## config.mk

```make
export PLATFORM = asap7
export DESIGN_NAME = time_fmt_serializer
export DESIGN_NICKNAME = d
export VERILOG_FILES = /design/src/rtl/time_fmt_pkg.sv /design/src/rtl/bin2bcd_seq.sv /design/src/rtl/time_fmt_serializer.sv
export SDC_FILE = /design/constraint.sdc
export NUM_CORES = 1
export LEC_CHECK = 0
export BUFFER_PORTS_ARGS = -buffer_cell BUFx2_ASAP7_75t_R
export CORE_MARGIN = 1
export CORE_UTILIZATION = 45
export CORNER = WC
export DETAILED_ROUTE_END_ITERATION = 7
export PLACE_DENSITY_LB_ADDON = 0.2
export SLEW_MARGIN = 30
export SYNTH_ARGS = -nofsm -noshare
export SYNTH_HDL_FRONTEND = slang
export SYNTH_SLANG_ARGS = --single-unit
```

## constraint.sdc

```tcl
# times in ps, capacitances in fF
create_clock -name clk -period 520 [get_ports clk]
set_input_delay 78 -clock clk [delete_from_list [all_inputs] [get_ports clk]]
set_output_delay 78 -clock clk [all_outputs]
set_load 10 [all_outputs]
```

## src/rtl/time_fmt_pkg.sv

```systemverilog
// Shared types and constants for the picosecond-to-ASCII nanosecond serializer.
// Holds the FSM state encoding, ASCII codes and the integer-digit counting helper.
package time_fmt_pkg;

    typedef enum logic [2:0] {
        ST_IDLE,
        ST_CONV,
        ST_PAD,
        ST_DIGITS,
        ST_SUFFIX
    } state_t;

    localparam int BCD_DIGITS = 10;
    localparam int BCD_W      = 4 * BCD_DIGITS;

    localparam logic [7:0] ASCII_SPACE = 8'h20;
    localparam logic [7:0] ASCII_ZERO  = 8'h30;
    localparam logic [7:0] ASCII_DOT   = 8'h2E;
    localparam logic [7:0] ASCII_N     = 8'h6E;
    localparam logic [7:0] ASCII_S     = 8'h73;

    // Integer part lives in digits 9..3; a value below 1 ns still prints one '0'.
    function automatic logic [3:0] int_digit_count(input logic [BCD_W-1:0] bcd);
        logic [3:0] cnt;
        cnt = 4'd1;
        for (int i = 3; i < BCD_DIGITS; i++) begin
            if (bcd[i*4 +: 4] != 4'd0) cnt = 4'(i - 2);
        end
        return cnt;
    endfunction

endpackage

```

## src/rtl/bin2bcd_seq.sv

```systemverilog
// Sequential double-dabble: 32-bit binary to 10 BCD digits, one bit per cycle.
// The first bit is consumed on the start cycle, so done rises 31 cycles later.
module bin2bcd_seq
    import time_fmt_pkg::*;
(
    input  logic             clk,
    input  logic             rst,
    input  logic             start,
    input  logic [31:0]      bin,
    output logic             done,
    output logic [BCD_W-1:0] bcd
);

    logic [30:0] shift_q;
    logic [4:0]  cnt_q;
    logic        busy_q;

    function automatic logic [BCD_W-1:0] dabble_step(input logic [BCD_W-1:0] cur,
                                                    input logic             in_bit);
        logic [BCD_W-1:0] adj;
        logic [3:0]       d;
        for (int i = 0; i < BCD_DIGITS; i++) begin
            d = cur[i*4 +: 4];
            if (d >= 4'd5) d = d + 4'd3;
            adj[i*4 +: 4] = d;
        end
        return {adj[BCD_W-2:0], in_bit};
    endfunction

    // NOTE: sequential state uses non-blocking assignments so every register
    // samples pre-edge values; blocking here would create order-dependent races.
    always_ff @(posedge clk) begin
        if (rst) begin
            bcd     <= '0;
            shift_q <= '0;
            cnt_q   <= '0;
            busy_q  <= 1'b0;
        end else if (start) begin
            bcd     <= dabble_step('0, bin[31]);
            shift_q <= bin[30:0];
            cnt_q   <= 5'd31;
            busy_q  <= 1'b1;
        end else if (cnt_q != 5'd0) begin
            bcd     <= dabble_step(bcd, shift_q[30]);
            shift_q <= {shift_q[29:0], 1'b0};
            cnt_q   <= cnt_q - 5'd1;
        end
    end

    assign done = busy_q && (cnt_q == 5'd0);

endmodule

```

## src/rtl/time_fmt_serializer.sv

```systemverilog
// Converts a picosecond timestamp into a right-aligned ASCII "<int>.<frac>ns"
// string, streamed one character per cycle over a valid/ready interface.
module time_fmt_serializer
    import time_fmt_pkg::*;
#(
    parameter int FRAC_DIGITS = 2,
    parameter int MIN_WIDTH   = 10
) (
    input  logic        clk,
    input  logic        rst,
    input  logic [31:0] t_val,
    input  logic        t_valid,
    output logic        t_ready,
    output logic [7:0]  c_data,
    output logic        c_valid,
    input  logic        c_ready,
    output logic        c_last
);

    localparam logic [3:0] LAST_IDX   = 4'(3 - FRAC_DIGITS);
    localparam int         FRAC_CHARS = (FRAC_DIGITS > 0) ? FRAC_DIGITS + 1 : 0;

    state_t           state, state_next;
    logic [BCD_W-1:0] bcd;
    logic             conv_done;
    logic             start;
    logic             xfer;
    logic [3:0]       int_len;
    int               pad_calc;
    logic [7:0]       pad_cnt;
    logic [3:0]       dig_idx;
    logic [3:0]       cur_digit;
    logic             at_dot;
    logic             suffix_s;

    assign start     = t_valid && t_ready;
    assign xfer      = c_valid && c_ready;
    assign cur_digit = bcd[{dig_idx, 2'b00} +: 4];

    bin2bcd_seq u_bin2bcd (
        .clk   (clk),
        .rst   (rst),
        .start (start),
        .bin   (t_val),
        .done  (conv_done),
        .bcd   (bcd)
    );

    always_comb begin
        int_len  = int_digit_count(bcd);
        pad_calc = MIN_WIDTH - (int'(int_len) + FRAC_CHARS + 2);
        if (pad_calc < 0) pad_calc = 0;
    end

    always_ff @(posedge clk) begin
        if (rst) state <= ST_IDLE;
        else     state <= state_next;
    end

    // NOTE: every always_comb output gets a default before the case so no path
    // leaves a signal unassigned, which would otherwise infer a latch.
    always_comb begin
        state_next = state;
        case (state)
            ST_IDLE:   if (start) state_next = ST_CONV;
            ST_CONV:   if (conv_done) state_next = (pad_calc > 0) ? ST_PAD : ST_DIGITS;
            ST_PAD:    if (xfer && pad_cnt == 8'd1) state_next = ST_DIGITS;
            ST_DIGITS: if (xfer && !at_dot && dig_idx == LAST_IDX) state_next = ST_SUFFIX;
            ST_SUFFIX: if (xfer && suffix_s) state_next = ST_IDLE;
            default:   state_next = ST_IDLE;
        endcase
    end

    // Outputs decode from registered state only, so they hold still during a stall.
    always_comb begin
        t_ready = (state == ST_IDLE);
        c_valid = (state == ST_PAD) || (state == ST_DIGITS) || (state == ST_SUFFIX);
        c_last  = (state == ST_SUFFIX) && suffix_s;
        c_data  = 8'h00;
        case (state)
            ST_PAD:    c_data = ASCII_SPACE;
            ST_DIGITS: c_data = at_dot ? ASCII_DOT : (ASCII_ZERO + {4'b0, cur_digit});
            ST_SUFFIX: c_data = suffix_s ? ASCII_S : ASCII_N;
            default:   c_data = 8'h00;
        endcase
    end

    // Lengths are latched once when CONV finishes; the stream then walks digits
    // from the most significant non-zero integer digit down to LAST_IDX.
    always_ff @(posedge clk) begin
        if (rst) begin
            pad_cnt  <= '0;
            dig_idx  <= '0;
            at_dot   <= 1'b0;
            suffix_s <= 1'b0;
        end else begin
            case (state)
                ST_CONV: if (conv_done) begin
                    pad_cnt  <= 8'(pad_calc);
                    dig_idx  <= int_len + 4'd2;
                    at_dot   <= 1'b0;
                    suffix_s <= 1'b0;
                end
                ST_PAD: if (xfer) pad_cnt <= pad_cnt - 8'd1;
                ST_DIGITS: if (xfer) begin
                    if (at_dot) begin
                        at_dot <= 1'b0;
                    end else if (dig_idx == 4'd3 && FRAC_DIGITS > 0) begin
                        at_dot  <= 1'b1;
                        dig_idx <= 4'd2;
                    end else begin
                        dig_idx <= dig_idx - 4'd1;
                    end
                end
                ST_SUFFIX: if (xfer) suffix_s <= 1'b1;
                default: ;
            endcase
        end
    end

endmodule

```

Word level (Yosys, flattened, before mapping)
Cells that the tools add are included.

Flip-flop bits (word level): 94. Output and inout port bits: 11. Word-level logic and storage cells: 135.

Add/sub/neg operators: 18. Magnitude comparators: 12. Eq/ne operators: 16. Shift operators: 1. Mux-type cells: 48. Reductions and logical operators: 30.

Operators with widths (count): two-way mux 4 bit (17); two-way mux 31 bit (2); adder 4 x 2 -> 4 bit, second input constant (10); greater-or-equal comparator 4 x 3 -> 1 bit, second input constant (10); variable part select 40 x 7 -> 4 bit (1); greater-than comparator 32 x 1 -> 1 bit, second input constant (1); two-way mux 32 bit (1); nonzero test 4 bit (6); one-hot mux 7 bit (3 select lines) (1); two-way mux 3 bit (6); two-way mux 8 bit (2); != test 2 bit, second input constant (8); one-hot mux 8 bit (2 select lines) (1); two-way mux 5 bit (3); one-hot mux 3 bit (5 select lines) (1); AND reduction 3 bit (3); equality test 8 x 1 -> 1 bit, second input constant (1); logical AND 1 bit (8); two-way mux 1 bit (8); one-hot mux 4 bit (2 select lines) (1); nonzero test 2 bit (4); subtractor 8 x 1 -> 8 bit, second input constant (1); adder 6 x 4 -> 7 bit, first input constant (1); less-than comparator 7 x 1 -> 1 bit, second input constant (1); 23 further kinds (27).

Depth between registers and ports, before layout
Word-level depth: 16. Mapped depth: 8. Depth with buffers taken out: 5.

By module
Synthesis repeated with hierarchy kept, for this count alone.

Cell total of the unflattened synthesis: 785. Area total of the unflattened synthesis: 92.641 um2.

By module, submodules not included: bin2bcd_seq (instances 1, cells each 543, area an instance 66.193 um2); time_fmt_serializer (instances 1, cells each 242, area an instance 26.448 um2).

Worst setup path after synthesis
No wires, ideal clock.

Path kind: register -> output. Start: register state[0]. End: output port c_data[5]. Data arrival time: 469.0 ps. Required time: 442.0 ps. Setup slack: -27.0 ps. Cell stages (with the launch flop): 7. Path buffers: 2. Path through: DFFHQNx1 -> BUFx3 -> NAND2x1 -> OR2x2 -> INVx1 -> AO21x1 -> BUFx2.

Cells in the longest elaborated chain, start to end: 2. Elaborated cells on any way between the ends: 4.

RTL lines: start: declaration (line time_fmt_serializer.sv:23) `state_t state, state_next;`; start signal: assignment (line time_fmt_serializer.sv:57) `else state <= state_next;`; equality test 3 bit / equality test 3 x 2 -> 1 bit (equally long branches) (line time_fmt_serializer.sv:80) `case (state)`; one-hot mux 7 bit (3 select lines) (*) (line time_fmt_serializer.sv:80); end: declaration (line time_fmt_serializer.sv:14) `output logic [7:0] c_data,`.

Every way passes the cells marked *; elsewhere a longest branch is shown, timed or not.

Worst setup path after layout
Start: register dig_idx[0]. End: output port c_data[3].

Cells in the longest elaborated chain, start to end: 4.

RTL lines: start: declaration (line time_fmt_serializer.sv:31) `logic [3:0] dig_idx;`; start signal: assignment (line time_fmt_serializer.sv:100) `dig_idx <= int_len + 4'd2;`; start signal: assignment (line time_fmt_serializer.sv:112) `dig_idx <= dig_idx - 4'd1;`; variable part select 40 x 7 -> 4 bit (line time_fmt_serializer.sv:38) `assign cur_digit = bcd[{dig_idx, 2'b00} +: 4];`; adder 6 x 4 -> 7 bit (line time_fmt_serializer.sv:82) `ST_DIGITS: c_data = at_dot ? ASCII_DOT : (ASCII_ZERO + {4'b0, cur_digit});`; two-way mux 7 bit (line time_fmt_serializer.sv:82); one-hot mux 7 bit (3 select lines) (line time_fmt_serializer.sv:80).

Every way passes these cells.

==> impl_metrics.toml <==
[cts]
cts_made_buffers = 9
cts_root_buf = "BUFx4"
cts_tree = "built"
cts_sinks = 94
clkTransAtPathRegs_ps = 53
htreeDepth = 3
max-clock-path-buffers = 2
clock_latency_ps = 102

[grt]
overflow = 0
grt_first_pass_wirelength_um = 2787
grt_start_max_net_pins = 56
track_usage_pct = 8.084
grt_pass1_vias = 6018

[pwr]
p_per_area_mw_per_mm2 = 8443
swShare_pct = 37.97
pwr-share-seq_pct = 33.3
clockPowerShare_pct = 16.0
finalPower_mw = 0.8167
p_comb_share_pct = 50.8
p_leak_nw = 1293
p_sw_mw = 0.3101
ir_worst_vdd_mv = 2.391
p_int_mw = 0.5053

[layout]
drive_above_1_share_pct = 34.97
diodes = 0
final_util_pct = 50.42
area_growth_pct = 9.816
final_common_cell = "DFFHQNx1"
final_nets = 783
final_cell_mix = "DFFHQNx1, NAND2x1, AND2x2"

[die]
initial_utilization_pct = 45.91
ios = 47
placementRows = 51
dieArea_um2 = 255.7
die_width_um = 15.99
coreArea_um2 = 191.8
chipHeight_um = 15.99

[sta]
finalSetupViolations = 4
max_slew.worst_pin.slew_ps = 176.3
final-max-slew-violation-count = 0
fmax_ghz = 1.739
fin_skew_ps = 9.811
fin_crit_sh_pct = 110.6
slew-limit-headroom_pct = 44.91
period_needed_ps = 575.1
rsz0062_at_grt = "yes"
hold_viol = 0
timing.final.ws_setup_ps = -55.09

[setup_path]
cp-start-kind = "flop"
path_class = "flop to output pin"
critical_path_arrival_ps = 497
critPathRequiredTime_ps = 442
end_kind = "output pin"
worstPathMaxFanout = 41

[synthesis]
syn_nets = 750
ys_seq_area_share_pct = 31.12
ys_seq_elements = 94
ys_warn_count = 1
syn_area_um2 = 88.08
syn_inst = 714
synth_cell_types = 33
synth.avg_cell_area_um2 = 0.1234

[detailed_routing]
wire_per_inst_um = 2.035
wl_um = 1738
post-route-drc-count = 0
drtAntennaViolNets = 0
drt_iter0_markers = 219
drt_pre_antenna_iters = 4
vias = 6541
viasPerCell = 7.659

[run]
cap_violations = 0

[status]
status = "complete, but fails checks"
violations = "setup timing"

[placed_design]
place_congestion = 0.5706
dp_hpwl_um = 1213
io_buffers = 45

[worst_hold_path]
min_path_type = "input pin to flop"
-- power groups by stage --
stage / Sequential (mW) / Combinational [mW] / Clock, mW
final: 0.272 / 0.414 / 0.130
after global placement: 0.279 / 0.399 / 0
after CTS: 0.272 / 0.410 / 0.133
after detailed placement: 0.280 / 0.403 / 0
after floorplan: 0.271 / 0.373 / 0
after global routing: 0.275 / 0.433 / 0.137
-- final cells by class --
class                           instances  area [um^2]
Tap cell                              102        2.974
Clock inverter                          4       0.8894
Clock buffer                           12        1.997
Multi-Input combinational cell        501        53.23
Inverter                               50        2.202
Fill cell                             990        95.12
Timing Repair Buffer                   90        7.961
Tie cell                                1      0.04374
Sequential cell                        94        27.43
-- cells by family (layout without fill, tap and decap cells) --
group / count (synthesis) / in the layout / share of synthesized area, %
compound gates: 232 / 232 / 31.07
xor+xnor: 16 / 16 / 2.947
buf+inv: 118 / 156 / 8.426
flops: 94 / 94 / 31.12
other cells: 1 / 1 / 0.04966
simple gates: 253 / 253 / 26.39
-- layer usage --
layer	vias up	routed length (um)	track usage, %
M7	-	0	0
M5	0	35	2.150
M4	31	123	1.663
M3	342	844	15.78
M1	2590	-	-
M2	3578	735	19.70
M6	0	0	0
-- state kept, by name, summed over array words and instances (netlist names) --
signal,flops
u_bin2bcd.bcd,40
u_bin2bcd.shift_q,31
pad_cnt,8
u_bin2bcd.cnt_q,5
dig_idx,4
state,3
at_dot,1
suffix_s,1
u_bin2bcd.busy_q,1
-- Yosys cell counts --
master / count / area (um^2)
AO21x1: 62 / 5.424
XNOR2x2: 9 / 1.443
AND5x2: 2 / 0.5832
XOR2x2: 5 / 0.8019
OAI22x1: 5 / 0.7290
TIELOx1: 1 / 0.04374
BUFx3: 9 / 0.7873
AOI21x1: 46 / 5.365
OA211x2: 44 / 5.132
NOR2x1: 14 / 1.225
AND5x1: 7 / 0.8165
AOI211x1: 12 / 2.100
AND4x1: 27 / 2.756
OR4x1: 2 / 0.2041
NAND3x1: 1 / 0.1604
XNOR2x1: 2 / 0.3499
OA22x2: 1 / 0.1458
AO32x1: 2 / 0.2333
OAI21x1: 3 / 0.3499
DFFHQNx1: 94 / 27.41
OR3x1: 21 / 1.837
BUFx2: 57 / 4.155
OA21x2: 12 / 1.225
BUFx6f: 2 / 0.2916
INVx1: 50 / 2.187
OA31x2: 1 / 0.2187
AO22x1: 4 / 0.5249
AO211x2: 1 / 0.2333
AO221x1: 39 / 5.686
AND2x2: 76 / 6.648
OR2x2: 2 / 0.1750
AND3x1: 13 / 1.137
NAND2x1: 88 / 7.698
-- per-stage QoR --
stage	setup TNS (ps)	hold slack, ps	setup WS (ps)	instances	instance area (um^2)
final	-172.9	4.709	-55.09	854	96.72
after global routing	-221.8	0.4423	-64.70	854	96.72
after CTS	-178.0	4.236	-53.14	849	96.17
after detailed placement	0	97.03	37.61	828	92.31
after global placement	0	95.75	41.35	826	91.84
after floorplan	0	92.48	34.37	714	88.11
-- final timing paths --
check | start | slack (ps) | to | cells after the start
min | t_val[6] | 5 | u_bin2bcd.shift_q[6] | 3
max reg2reg | u_bin2bcd.cnt_q[1] | 69 | state[2] | 6
min reg2reg | u_bin2bcd.shift_q[4] | 96 | u_bin2bcd.shift_q[5] | 2
max | dig_idx[0] | -55 | c_data[3] | 7
-- worst max-delay path, cell delays in order, from the launching register on --
cell	delay [ps]
DFFHQNx2	97
BUFx16f	44
NAND2x1	17
OA211x2	57
OR3x1	47
OA211x2	54
AO21x1	36
BUFx6f	36
-- repair_timing --
action                                 CTS  global route
endpoints found under the hold margin    1             0
setup buffers                            4             5
hold buffers                             1             0
setup endpoints to repair                6             6
resized for setup                       21             5
pin swaps                                0             1
Note: power is estimated with default switching activity, not from simulation.
